**src/rtl/board_io.sv**
```systemverilog
// board_io: board-level I/O conditioner between raw FPGA pins and the MCU core.
//
// Purpose:
//   - Debounces N_SW active-low push-buttons and emits one-cycle edge pulses.
//   - Drives N_LED LEDs from asynchronous activity sources, each with a
//     selectable mode (direct, inverted, pulse-stretched, off).
//   - Holds the MCU in reset for RST_CYCLES cycles after i_rst deasserts.
//
// Ports:
//   i_clk        system clock, all logic on the rising edge
//   i_rst        synchronous active-high reset
//   i_sw_in      raw asynchronous switch pins
//   o_sw_db      debounced switch levels
//   o_sw_rise    one-cycle pulse when o_sw_db goes 0->1
//   o_sw_fall    one-cycle pulse when o_sw_db goes 1->0
//   i_led_src    asynchronous LED activity sources
//   i_led_mode   per-LED mode, bits [2i+1:2i]: 00 direct, 01 inverted, 10 stretch, 11 off
//   o_led_out    registered LED drive
//   o_mcu_rst_n  active-low MCU reset, released after the delay
module board_io #(
  parameter int unsigned       N_SW          = 4,
  parameter int unsigned       N_LED         = 8,
  parameter logic              SW_IDLE       = 1'b1,
  parameter logic [N_LED-1:0]  LED_IDLE      = {N_LED{1'b0}},
  parameter int unsigned       DEBOUNCE_BITS = 16,
  parameter int unsigned       STRETCH_BITS  = 22,
  parameter int unsigned       RST_CYCLES    = 16
) (
  input  logic               i_clk,
  input  logic               i_rst,
  input  logic [N_SW-1:0]    i_sw_in,
  output logic [N_SW-1:0]    o_sw_db,
  output logic [N_SW-1:0]    o_sw_rise,
  output logic [N_SW-1:0]    o_sw_fall,
  input  logic [N_LED-1:0]   i_led_src,
  input  logic [2*N_LED-1:0] i_led_mode,
  output logic [N_LED-1:0]   o_led_out,
  output logic               o_mcu_rst_n
);

  localparam int unsigned RST_W = $clog2(RST_CYCLES + 1);

  localparam logic [DEBOUNCE_BITS-1:0] DB_ONE  = DEBOUNCE_BITS'(1);
  localparam logic [STRETCH_BITS-1:0]  STR_ONE = STRETCH_BITS'(1);
  localparam logic [RST_W-1:0]         RST_ONE = RST_W'(1);
  localparam logic [RST_W-1:0]         RST_MAX = RST_W'(RST_CYCLES);

  // ---------------------------------------------------------------------------
  // Switch path: 2-flop synchroniser then debounce
  // ---------------------------------------------------------------------------
  logic [N_SW-1:0]          r_sw_meta;
  logic [N_SW-1:0]          r_sw_sync;
  logic [N_SW-1:0]          r_sw_db;
  logic [N_SW-1:0]          r_sw_rise;
  logic [N_SW-1:0]          r_sw_fall;
  logic [DEBOUNCE_BITS-1:0] r_db_cnt [N_SW];

  logic [N_SW-1:0]          w_sw_db_d;
  logic [N_SW-1:0]          w_sw_rise_d;
  logic [N_SW-1:0]          w_sw_fall_d;
  logic [DEBOUNCE_BITS-1:0] w_db_cnt_d [N_SW];

  always_comb begin
    for (int i = 0; i < int'(N_SW); i++) begin
      w_sw_db_d[i]   = r_sw_db[i];
      w_sw_rise_d[i] = 1'b0;
      w_sw_fall_d[i] = 1'b0;
      w_db_cnt_d[i]  = r_db_cnt[i];
      if (r_sw_sync[i] == r_sw_db[i]) begin
        // Any return to the accepted level restarts the acceptance period.
        w_db_cnt_d[i] = '0;
      end else if (&r_db_cnt[i]) begin
        w_sw_db_d[i]   = r_sw_sync[i];
        w_sw_rise_d[i] = r_sw_sync[i];
        w_sw_fall_d[i] = ~r_sw_sync[i];
        w_db_cnt_d[i]  = '0;
      end else begin
        w_db_cnt_d[i] = r_db_cnt[i] + DB_ONE;
      end
    end
  end

  always_ff @(posedge i_clk) begin
    if (i_rst) begin
      r_sw_meta <= {N_SW{SW_IDLE}};
      r_sw_sync <= {N_SW{SW_IDLE}};
      r_sw_db   <= {N_SW{SW_IDLE}};
      r_sw_rise <= '0;
      r_sw_fall <= '0;
      for (int i = 0; i < int'(N_SW); i++) begin
        r_db_cnt[i] <= '0;
      end
    end else begin
      r_sw_meta <= i_sw_in;
      r_sw_sync <= r_sw_meta;
      r_sw_db   <= w_sw_db_d;
      r_sw_rise <= w_sw_rise_d;
      r_sw_fall <= w_sw_fall_d;
      for (int i = 0; i < int'(N_SW); i++) begin
        r_db_cnt[i] <= w_db_cnt_d[i];
      end
    end
  end

  assign o_sw_db   = r_sw_db;
  assign o_sw_rise = r_sw_rise;
  assign o_sw_fall = r_sw_fall;

  // ---------------------------------------------------------------------------
  // LED path: 2-flop synchroniser, edge-detect flop, stretch counter, output reg
  // ---------------------------------------------------------------------------
  logic [N_LED-1:0]        r_led_meta;
  logic [N_LED-1:0]        r_led_sync;
  logic [N_LED-1:0]        r_led_prev;
  logic [N_LED-1:0]        r_led_out;
  logic [STRETCH_BITS-1:0] r_str_cnt [N_LED];

  logic [N_LED-1:0]        w_led_edge;
  logic [N_LED-1:0]        w_led_out_d;
  logic [STRETCH_BITS-1:0] w_str_cnt_d [N_LED];

  assign w_led_edge = r_led_sync ^ r_led_prev;

  always_comb begin
    for (int i = 0; i < int'(N_LED); i++) begin
      // Counter runs in every mode so switching to stretch shows recent activity.
      w_str_cnt_d[i] = r_str_cnt[i];
      if (w_led_edge[i]) begin
        w_str_cnt_d[i] = '1;
      end else if (r_str_cnt[i] != '0) begin
        w_str_cnt_d[i] = r_str_cnt[i] - STR_ONE;
      end

      w_led_out_d[i] = 1'b0;
      unique case (i_led_mode[2*i +: 2])
        2'b00:   w_led_out_d[i] = r_led_sync[i];
        2'b01:   w_led_out_d[i] = ~r_led_sync[i];
        2'b10:   w_led_out_d[i] = (r_str_cnt[i] != '0);
        default: w_led_out_d[i] = 1'b0;
      endcase
    end
  end

  always_ff @(posedge i_clk) begin
    if (i_rst) begin
      r_led_meta <= LED_IDLE;
      r_led_sync <= LED_IDLE;
      r_led_prev <= LED_IDLE;
      r_led_out  <= '0;
      for (int i = 0; i < int'(N_LED); i++) begin
        r_str_cnt[i] <= '0;
      end
    end else begin
      r_led_meta <= i_led_src;
      r_led_sync <= r_led_meta;
      r_led_prev <= r_led_sync;
      r_led_out  <= w_led_out_d;
      for (int i = 0; i < int'(N_LED); i++) begin
        r_str_cnt[i] <= w_str_cnt_d[i];
      end
    end
  end

  assign o_led_out = r_led_out;

  // ---------------------------------------------------------------------------
  // MCU reset sequencer
  // ---------------------------------------------------------------------------
  logic [RST_W-1:0] r_rst_cnt;
  logic             r_mcu_rst_n;

  always_ff @(posedge i_clk) begin
    if (i_rst) begin
      r_rst_cnt   <= '0;
      r_mcu_rst_n <= 1'b0;
    end else begin
      if (r_rst_cnt < RST_MAX) begin
        r_rst_cnt <= r_rst_cnt + RST_ONE;
      end
      // Registered compare adds the final edge of the RST_CYCLES+1 delay.
      r_mcu_rst_n <= (r_rst_cnt == RST_MAX);
    end
  end

  assign o_mcu_rst_n = r_mcu_rst_n;

endmodule

```
**config.mk**
```make
export PLATFORM = ihp-sg13g2
export DESIGN_NAME = board_io
export DESIGN_NICKNAME = d
export VERILOG_FILES = /design/src/rtl/board_io.sv
export SDC_FILE = /design/constraint.sdc
export NUM_CORES = 1
export LEC_CHECK = 0
export BUFFER_PORTS_ARGS = -buffer_cell sg13g2_buf_2
export CAP_MARGIN = 25
export CORE_ASPECT_RATIO = 1.4
export CORE_MARGIN = 20
export CORE_UTILIZATION = 61
export CTS_CLUSTER_SIZE = 7
export DETAILED_ROUTE_END_ITERATION = 7
export GPL_TIMING_DRIVEN = 0
export PLACE_DENSITY = 0.82
export SYNTH_ARGS = -nofsm -noshare
export SYNTH_HDL_FRONTEND = slang
export SYNTH_SLANG_ARGS = --single-unit
```
**constraint.sdc**
```tcl
create_clock -name i_clk -period 1.4 [get_ports i_clk]
set_input_delay 0.28 -clock i_clk [delete_from_list [all_inputs] [get_ports i_clk]]
set_output_delay 0.28 -clock i_clk [all_outputs]
set_load 0.02 [all_outputs]
```
==> results.py, run 1 <==
metrics = {
    "synth": {
        "ys.warnings.count": 1,
        "synthTopCellsByArea": "dfrbpq_1, a21oi_1, xnor2_1",
        "yosysSeqAreaShare_pct": 53.4,
        "syn_area_um2": 27300,
        "synth_area_leader_cell": "dfrbpq_1",
        "ys_ff_latch": 298,
        "post_synth_num_cell_types": 36,
        "syn_avg_cell_area_um2": 17.4,
        "synth_top_area_share_pct": 53.4,
        "syn_inst": 1568,
    },
    "grt": {
        "grt_remaining_overflow": 0,
        "grt_pass1_vias": 11800,
        "grt_max_degree": 9,
        "globalRouteTotalUtil_pct": 9.71,
        "antenna_found_initial": 0,
        "top_usage_layer": "Metal2",
        "use_metal2_pct": 27.9,
        "grt.metal3_usage_pct": 12.1,
        "grt_util_metal4_pct": 0.682,
        "grt_pass1_wl_mm": 75.1,
    },
    "clock_network": {
        "cts_made_buffers": 52,
        "cts_max_level": 3,
        "hold_buffers": 0,
        "clk_pin_slew_ns": 0.03,
        "clockBufferDepth": 3,
        "cts_tree": "done",
        "clk_latency_ns": 0.32,
        "root_buffer": "buf_8",
        "clkSinkCount": 298,
    },
    "floorplanning": {
        "die_area_um2": 63600,
        "tap_cells": 0,
        "die_h_um": 290,
        "start_util_pct": 62.3,
        "die_w_um": 219,
        "rows": 65,
        "core-area_um2": 43900,
        "io_pins": 51,
    },
    "layout": {
        "nFillCells": 1810,
        "insertedDiodeCount": 0,
        "drive_gt1_share_pct": 11.3,
        "area_growth_pct": 22.2,
        "fin_cells": 2067,
        "layout_commonest_cell": "tiehi",
        "nNetsFinal": 2093,
        "final_cell_mix": "tiehi, dfrbpq_1, a21oi_1, nor2_1, buf_1",
        "post-route-cell-area_um2": 33400,
    },
    "sta": {
        "grt_setup_unrepaired": "true",
        "drv_fanout": 0,
        "setup_slack_ns": 0.0192,
        "setup_tns_ns": 0,
        "fin_crit_ns": 1.38,
        "hold_ws_ns": 0.115,
        "finalMaxSlewViolations": 0,
        "hold_violations": 0,
        "worst_pin_slew_ns": 0.395,
        "slew_headroom_pct": 84.2,
        "setup_viol_count_final": 0,
        "fin_skew_ns": 0.00796,
        "finalCritPeriodShare_pct": 98.6,
        "fmax_mhz": 724,
    },
    "critical_path": {
        "critPathRequiredTime_ns": 1.59,
        "worstSetupStartpointType": "flip-flop",
        "path_max_fanout": 7,
        "end_kind": "flip-flop",
        "critical_path_class": "flip-flop to flip-flop",
        "arrival_ns": 1.57,
    },
    "route": {
        "ant_nets": 0,
        "finalWirelength_mm": 47.9,
        "route.detailed.drc": 0,
        "dr.first_iter.drc_count": 784,
        "wl_per_cell_um": 23.2,
        "dr.pass1.iters": 5,
        "vias_per_cell": 5.90,
        "num_vias": 12200,
    },
    "placement": {
        "dp.cells": 1967,
        "place_ws_ns": -0.291,
        "port_buffers": 49,
        "dpl-instance-area_um2": 30300,
        "gp_congestion": 0.504,
        "dp_hpwl_mm": 34.6,
    },
    "status": {
        "status": "completed",
    },
    "pwr": {
        "ir_worst_vdd_mv": 9.59,
        "power_leakage_nw": 874,
        "p_per_area_nw_per_um2": 726,
    },
    "worst_hold_path": {
        "hp-class": "input pin to flip-flop",
    },
    "job": {
        "cap_violations": 0,
    },
}
==> layout make-up <==
type,instances,area (um^2),share of cell area (%)
clock buffers,58,2410,7.23
inverters,53,288,0.864
repair buffers,150,1320,3.96
tie cells,298,2160,6.48
multi-input cells,1106,11700,34.9
plain buffers,104,938,2.81
flip-flops and latches,298,14600,43.8
==> flip-flops by register name (all words and copies together), names as in the netlist <==
signal,cells
r_led_prev,8
r_db_cnt,64
o_sw_rise,4
o_sw_fall,4
r_led_meta,8
o_mcu_rst_n,1
r_led_sync,8
o_led_out,8
o_sw_db,4
r_sw_sync,4
r_str_cnt,176
r_sw_meta,4
r_rst_cnt,5
==> cell usage after synthesis, drive strengths merged <==
master	count
a21o	3
a21oi	236
a221oi	4
a22oi	2
and2	26
and3	15
and4	17
buf	110
dfrbpq	298
inv	53
mux2	6
nand2	57
nand2b	24
nand3	40
nand3b	15
nand4	37
nor2	150
nor2b	41
nor3	79
nor4	56
o21ai	62
or2	32
or3	16
or4	21
tiehi	1
xnor2	93
xor2	74
==> worst max-delay path: stages (launching register included) <==
cell      delay [ns]
dfrbpq_1        0.19
or4_1           0.29
nor4_2          0.17
buf_8           0.13
buf_16          0.07
nand4_1         0.11
buf_4           0.13
nor3_2          0.11
nor4_2          0.06
==> per-layer routing <==
layer,up-vias,wire (um)
Metal5,-,0
Metal4,0,2390
Metal3,366,17000
Metal2,5480,28600
Metal1,6346,-
==> report_power, final <==
part	internal (W)	switching [W]	total [W]
clock network	0.00547	0.00260	0.00807
registers	0.0125	0.000482	0.0130
logic	0.00138	0.00178	0.00316
total	0.0194	0.00486	0.0243
==> stage by stage <==
step	total power [W]	util (%)
6_report	0.0243	76.1
5_1_grt	0.0250	76.1
4_1_cts	0.0241	75.2
3_5_place_dp	0.0159	69.1
3_3_place_gp	0.0157	68.2
2_1_floorplan	0.0152	-
==> repair_timing <==
action	4_1_cts	5_1_grt
endpoints found under the hold margin	0	0
pin swaps	15	31
gates resized for setup	26	48
setup endpoints to repair	68	114
setup buffers	16	32
==> logic make-up after synthesis <==
group,Yosys count,share of synthesized area [%]
AND/OR/NAND/NOR,626,22.3
AO/OA/AOI/OAI,307,10.3
flip-flops,298,53.4
XOR/XNOR,167,8.87
buffers and inverters,163,4.70
multiplexers,6,0.398
other,1,0.0266
==> worst paths after layout <==
| kind | from | slack (ns) | end | cells after the start |
|---|---|---|---|---|
| setup / recovery | r_str_cnt[1][6] | 0.02 | r_str_cnt[1][1] | 8 |
| setup reg to reg | r_str_cnt[1][6] | 0.02 | r_str_cnt[1][1] | 8 |
| hold / removal | i_led_src[7] | 0.11 | r_led_meta[7] | 2 |
| hold reg to reg | r_led_meta[3] | 0.25 | r_led_sync[3] | 1 |
No activity file was read; power rests on OpenSTA's default activity.
==> inputs of run 2 (changes only) <==
==> constraint.sdc (replaced) <==
create_clock -name i_clk -period 1.4 [get_ports i_clk]
set_input_delay 0.07 -clock i_clk [delete_from_list [all_inputs] [get_ports i_clk]]
set_output_delay 0.07 -clock i_clk [all_outputs]
set_load 0.02 [all_outputs]
==> run 2 against run 1 <==
Core utilization increased by 0.89 points. Clock-buffer cell count did not move. Clock power is essentially flat. First-iteration DRC count decreased by 7.1%. Power grew 0.21%. Fmax down 0.45%. Sequential share of layout area down 0.51 points. Critical path type unchanged.
==> results.py, run 2 (synthesis gave the netlist of run 1 again) <==
metrics = {
    "status": {
        "status": "completed",
    },
    "critical_path": {
        "worstSetupStartpointType": "flip-flop",
        "r2r_start": "r_str_cnt[1][6]",
        "critPathRequiredTime_ns": 1.58,
        "arrival_ns": 1.57,
        "path_max_fanout": 7,
        "end_kind": "flip-flop",
        "r2r_cells": 8,
        "regToRegSetupSlack_ns": 0.01,
        "rr_endpoint": "r_str_cnt[1][1]",
        "startpoint": "r_str_cnt[1][6]",
        "critical_path_class": "flip-flop to flip-flop",
        "worstSetupEndpoint": "r_str_cnt[1][1]",
    },
    "pwr": {
        "comb_power_share_pct": 13.2,
        "sw_frac_of_total_pct": 20.0,
        "ir_worst_vdd_mv": 9.61,
        "p_per_area_nw_per_um2": 719,
        "p_int_w": 0.0194,
        "power_switching_w": 0.00487,
        "totalPowerFinal_w": 0.0243,
        "p_clk_share_pct": 33.2,
        "p_seq_share_pct": 53.6,
        "power_leakage_nw": 861,
    },
    "placement": {
        "port_buffers": 49,
        "gp_congestion": 0.504,
        "place_ws_ns": -0.213,
        "dp_hpwl_mm": 34.6,
    },
    "sta": {
        "hold_ws_ns": 0.0213,
        "drv_fanout": 0,
        "setup_slack_ns": 0.0129,
        "setup_viol_count_final": 0,
        "setup_tns_ns": 0,
        "fmax_mhz": 721,
        "fin_skew_ns": 0.00860,
        "worst_pin_slew_ns": 0.403,
        "finalMaxSlewViolations": 0,
        "grt_setup_unrepaired": "true",
        "hold_violations": 0,
        "fin_crit_ns": 1.39,
        "slew_headroom_pct": 83.9,
        "finalCritPeriodShare_pct": 99.1,
    },
    "layout": {
        "largest_reg_flops": 176,
        "nNetsFinal": 2117,
        "final_util_pct": 77.0,
        "reg_top3": "r_str_cnt x176, r_db_cnt x64",
        "drive_gt1_share_pct": 11.1,
        "layout_commonest_cell": "tiehi",
        "area_growth_pct": 23.6,
        "top_register": "r_str_cnt",
        "final_cell_mix": "tiehi, dfrbpq_1, a21oi_1, nor2_1, buf_1",
        "insertedDiodeCount": 0,
    },
    "floorplanning": {
        "die_w_um": 219,
        "io_pins": 51,
        "core-area_um2": 43900,
        "die_h_um": 290,
        "tap_cells": 0,
        "start_util_pct": 62.3,
        "die_area_um2": 63600,
        "rows": 65,
    },
    "grt": {
        "grt_pass1_wl_mm": 76.0,
        "grt_max_degree": 9,
        "globalRouteTotalUtil_pct": 9.81,
        "grt_pass1_vias": 11900,
        "antenna_found_initial": 0,
        "grt_remaining_overflow": 0,
    },
    "route": {
        "wl_metal4_mm": 2.51,
        "route.metal3.wl_mm": 17.1,
        "dr.pass1.iters": 5,
        "route.detailed.drc": 0,
        "metal2_length_mm": 28.9,
        "wl_per_cell_um": 23.2,
        "num_vias": 12300,
        "ant_nets": 0,
        "dr.first_iter.drc_count": 728,
        "vias_per_cell": 5.89,
        "finalWirelength_mm": 48.5,
    },
    "worst_hold_path": {
        "holdPathStages": 4,
        "hp-class": "input pin to flip-flop",
    },
    "clock_network": {
        "cts_tree": "done",
        "clockBufferDepth": 3,
        "cts_max_level": 3,
        "cts_made_buffers": 52,
        "clkSinkCount": 298,
        "clk_pin_slew_ns": 0.03,
        "clk_latency_ns": 0.32,
        "root_buffer": "buf_8",
    },
    "job": {
        "cap_violations": 0,
    },
}
==> run 2: cell types whose count changed in the layout (fill, tap and decap cells not counted) <==
cell | before | now
buf_1 | 143 | 146
buf_2 | 91 | 88
dlygate4sd3_1 | 0 | 24
nand2_1 | 57 | 56
nand2_2 | 0 | 1
==> run 2: worst max-delay path: stages (launching register included) <==
cell and delay, ns:
dfrbpq_1 0.19, or4_1 0.28, nor4_2 0.17, buf_8 0.13, buf_16 0.07, nand4_1 0.11
buf_4 0.13, nor3_2 0.11, nor4_2 0.06
==> run 2: worst min-delay path by stage <==
stage | start | endpoint | slack (ns)
2_1_floorplan | i_led_src[0] | r_led_meta[0] | 0.16
3_5_place_dp | i_led_src[0] | r_led_meta[0] | 0.23
6_report | i_led_mode[15] | o_led_out[7] | 0.02
5_1_grt | i_led_mode[6] | o_led_out[3] | 0.0007
3_3_place_gp | i_led_src[5] | r_led_meta[5] | 0.23
4_1_cts | i_led_mode[6] | o_led_out[3] | 0.002
==> run 2: through the flow <==
step	cell area, um^2	instances
floorplan	29500	1865
global placement	29900	1914
detailed placement	30300	1967
CTS	33400	2064
global route	33800	2091
finish	33800	2091
==> run 2: cell type report <==
cell class | count | area [um^2]
Buffer | 104 | 938
Tie cell | 298 | 2160
Clock buffer | 58 | 2410
Timing Repair Buffer | 174 | 1710
Sequential cell | 298 | 14600
Inverter | 53 | 288
Multi-Input combinational cell | 1106 | 11700
Fill cell | 1770 | 10100
==> run 2: per-layer routing <==
metal | part of all wire [%] | up-vias | global-route usage [%]
Metal5 | 0.023 | - | 0
Metal3 | 35 | 381 | 12.2
Metal2 | 60 | 5544 | 28.3
Metal4 | 5.2 | 2 | 0.689
Metal1 | - | 6397 | -
==> run 2: what timing repair did <==
item / 4_1_cts / 5_1_grt
setup endpoints to repair: 68 / 107
pin swaps: 15 / 30
setup buffers: 16 / 32
hold buffers: 24 / 0
gates resized for setup: 26 / 46
hold endpoints to repair: 20 / 0
==> run 2: power groups by stage <==
| stage | registers (W) | clock network (W) | logic [W] |
|---|---|---|---|
| after floorplan | 0.0130 | 0 | 0.00228 |
| after global placement | 0.0130 | 0 | 0.00272 |
| after detailed placement | 0.0131 | 0 | 0.00288 |
| after CTS | 0.0130 | 0.00812 | 0.00304 |
| after global routing | 0.0131 | 0.00843 | 0.00352 |
| final | 0.0130 | 0.00807 | 0.00321 |
==> inputs of run 3 (changes only) <==
Settings changed: CELL_PAD_IN_SITES_DETAIL_PLACEMENT set to 1, CELL_PAD_IN_SITES_GLOBAL_PLACEMENT set to 1, CORE_UTILIZATION 61 to 50, PLACE_DENSITY 0.82 to 0.81.
==> run 3 against run 2 <==
First-iteration DRC count shrank 24%. Global-route usage shrank 0.72 points. Sequential cell count is the same. Final cell count grew 1.2%. Clock power is essentially flat. Routed wire length grew 8.0%. Non-clock buffer count grew 25. Sequential power is essentially flat. Core utilization shrank 14 points. Fmax shrank 0.43%.
==> results.py, run 3 (synthesis gave the netlist of run 1 again) <==
metrics = {
    "clock_network": {
        "clk_pin_slew_ns": 0.03,
        "root_buffer": "buf_8",
        "cts_tree": "done",
        "clockBufferDepth": 3,
        "clk_latency_ns": 0.33,
        "cts_max_level": 3,
        "clkSinkCount": 298,
        "cts_made_buffers": 52,
    },
    "layout": {
        "final_util_pct": 63.5,
        "final_cell_mix": "tiehi, dfrbpq_1, a21oi_1, buf_1, nor2_1",
        "fin_cells": 2116,
        "reg_top3": "r_str_cnt x176, r_db_cnt x64",
        "nFillCells": 3377,
        "top_register": "r_str_cnt",
        "drive_gt1_share_pct": 11.5,
        "insertedDiodeCount": 0,
        "layout_commonest_cell": "tiehi",
        "largest_reg_flops": 176,
        "area_growth_pct": 24.7,
        "nNetsFinal": 2142,
    },
    "critical_path": {
        "critPathRequiredTime_ns": 1.60,
        "arrival_ns": 1.59,
        "critPathTopFamily": "simple AND/OR/NAND/NOR gates",
        "worstPathCellList": "or4_1 > nor4_2 > buf_8 > buf_16 > nand4_1 > buf_4 > nor3_2 > nor4_1",
        "cpPeakStageDelay_ns": 0.26,
        "end_kind": "flip-flop",
        "path_max_fanout": 6,
        "cpMaxStageDelayCell": "or4_1",
        "critical_path_class": "flip-flop to flip-flop",
        "cp_num_buf_inv": 3,
        "worstSetupStartpointType": "flip-flop",
    },
    "sta": {
        "setup_viol_count_final": 0,
        "fin_skew_ns": 0.0105,
        "worst_pin_slew_ns": 0.404,
        "hold_violations": 0,
        "grt_setup_unrepaired": "true",
        "fmax_mhz": 718,
        "finalMaxSlewViolations": 0,
        "setup_tns_ns": 0,
        "finalCritPeriodShare_pct": 99.5,
        "hold_ws_ns": 0.0200,
        "slew_headroom_pct": 83.9,
        "fin_crit_ns": 1.39,
        "drv_fanout": 0,
    },
    "pwr": {
        "totalPowerFinal_w": 0.0245,
        "power_leakage_nw": 1220,
        "p_per_area_nw_per_um2": 718,
        "ir_worst_vdd_mv": 11.2,
    },
    "grt": {
        "globalRouteTotalUtil_pct": 9.08,
        "grt_pass1_wl_mm": 81.9,
        "grt_max_degree": 9,
        "grt_remaining_overflow": 0,
        "grt_pass1_vias": 12300,
        "antenna_found_initial": 0,
    },
    "route": {
        "dr.first_iter.drc_count": 554,
        "wl_per_cell_um": 24.8,
        "route.detailed.drc": 0,
        "finalWirelength_mm": 52.4,
        "num_vias": 12200,
        "vias_per_cell": 5.75,
        "dr.pass1.iters": 4,
        "ant_nets": 0,
    },
    "floorplanning": {
        "io_pins": 51,
        "core-area_um2": 53700,
        "start_util_pct": 50.9,
        "die_h_um": 317,
        "die_area_um2": 75200,
        "tap_cells": 0,
        "die_w_um": 238,
        "rows": 72,
    },
    "placement": {
        "port_buffers": 49,
        "dp.cells": 1967,
        "gp_congestion": 0.486,
        "dp_hpwl_mm": 37.9,
    },
    "job": {
        "cap_violations": 0,
    },
    "worst_hold_path": {
        "hp-class": "input pin to flip-flop",
    },
    "status": {
        "status": "completed",
    },
}
run 3: changes by cell type in the layout (fill, tap and decap cells not counted), sizes merged:
cell         before  now
buf             312  335
dlygate4sd3      24   26
run 3: worst min-delay path: stages:
cell and delay, ns:
buf_2 0.08, nand3b_1 0.09, a21oi_2 0.07
run 3: layer usage:
| layer | wire (um) | share of wire (%) | track usage [%] | vias up |
|---|---|---|---|---|
| Metal5 | 0 | 0 | 0 | - |
| Metal4 | 1640 | 3.1 | 0.208 | 0 |
| Metal3 | 18300 | 35 | 11.8 | 233 |
| Metal2 | 32500 | 62 | 25.8 | 5481 |
| Metal1 | - | - | - | 6461 |
run 3: path summary, 6_finish.rpt:
check / from / end / slack, ns / cells past startpoint
worst max-delay path: r_str_cnt[1][1] / r_str_cnt[1][1] / 0.007 / 8
worst min-delay path: i_led_mode[8] / o_led_out[4] / 0.02 / 3
worst max register to register: r_str_cnt[1][1] / r_str_cnt[1][1] / 0.007 / 8
worst min register to register: r_led_meta[7] / r_led_sync[7] / 0.25 / 1
run 3: final cells by class:
| type | instances | area [um^2] | share of cell area (%) |
|---|---|---|---|
| sequential | 298 | 14600 | 42.9 |
| multi-input combinational | 1106 | 11700 | 34.4 |
| clock buffer | 58 | 2410 | 7.08 |
| tie | 298 | 2160 | 6.35 |
| timing repair buffer | 201 | 1930 | 5.67 |
| buffer | 102 | 924 | 2.71 |
| inverter | 53 | 288 | 0.847 |
run 3: what timing repair did:
item	4_1_cts	5_1_grt
endpoints found under the setup margin	91	138
gates resized for setup	43	46
hold endpoints to repair	20	0
gates cloned	0	0
setup buffers	23	54
hold buffers	26	0
pin swaps	19	44
run 3: report_power, final:
group | internal (W) | switching (W)
sequential | 0.0125 | 0.000481
clock | 0.00547 | 0.00263
combinational | 0.00149 | 0.00185
total | 0.0195 | 0.00496
run 3: per-stage QoR:
| step | setup slack (ns) | area (um^2) |
|---|---|---|
| after floorplan | 0.118 | 29500 |
| after global placement | -0.0670 | 29900 |
| after detailed placement | -0.407 | 30300 |
| after CTS | -0.0188 | 33500 |
| after global routing | -0.0592 | 34100 |
| final | 0.00687 | 34100 |
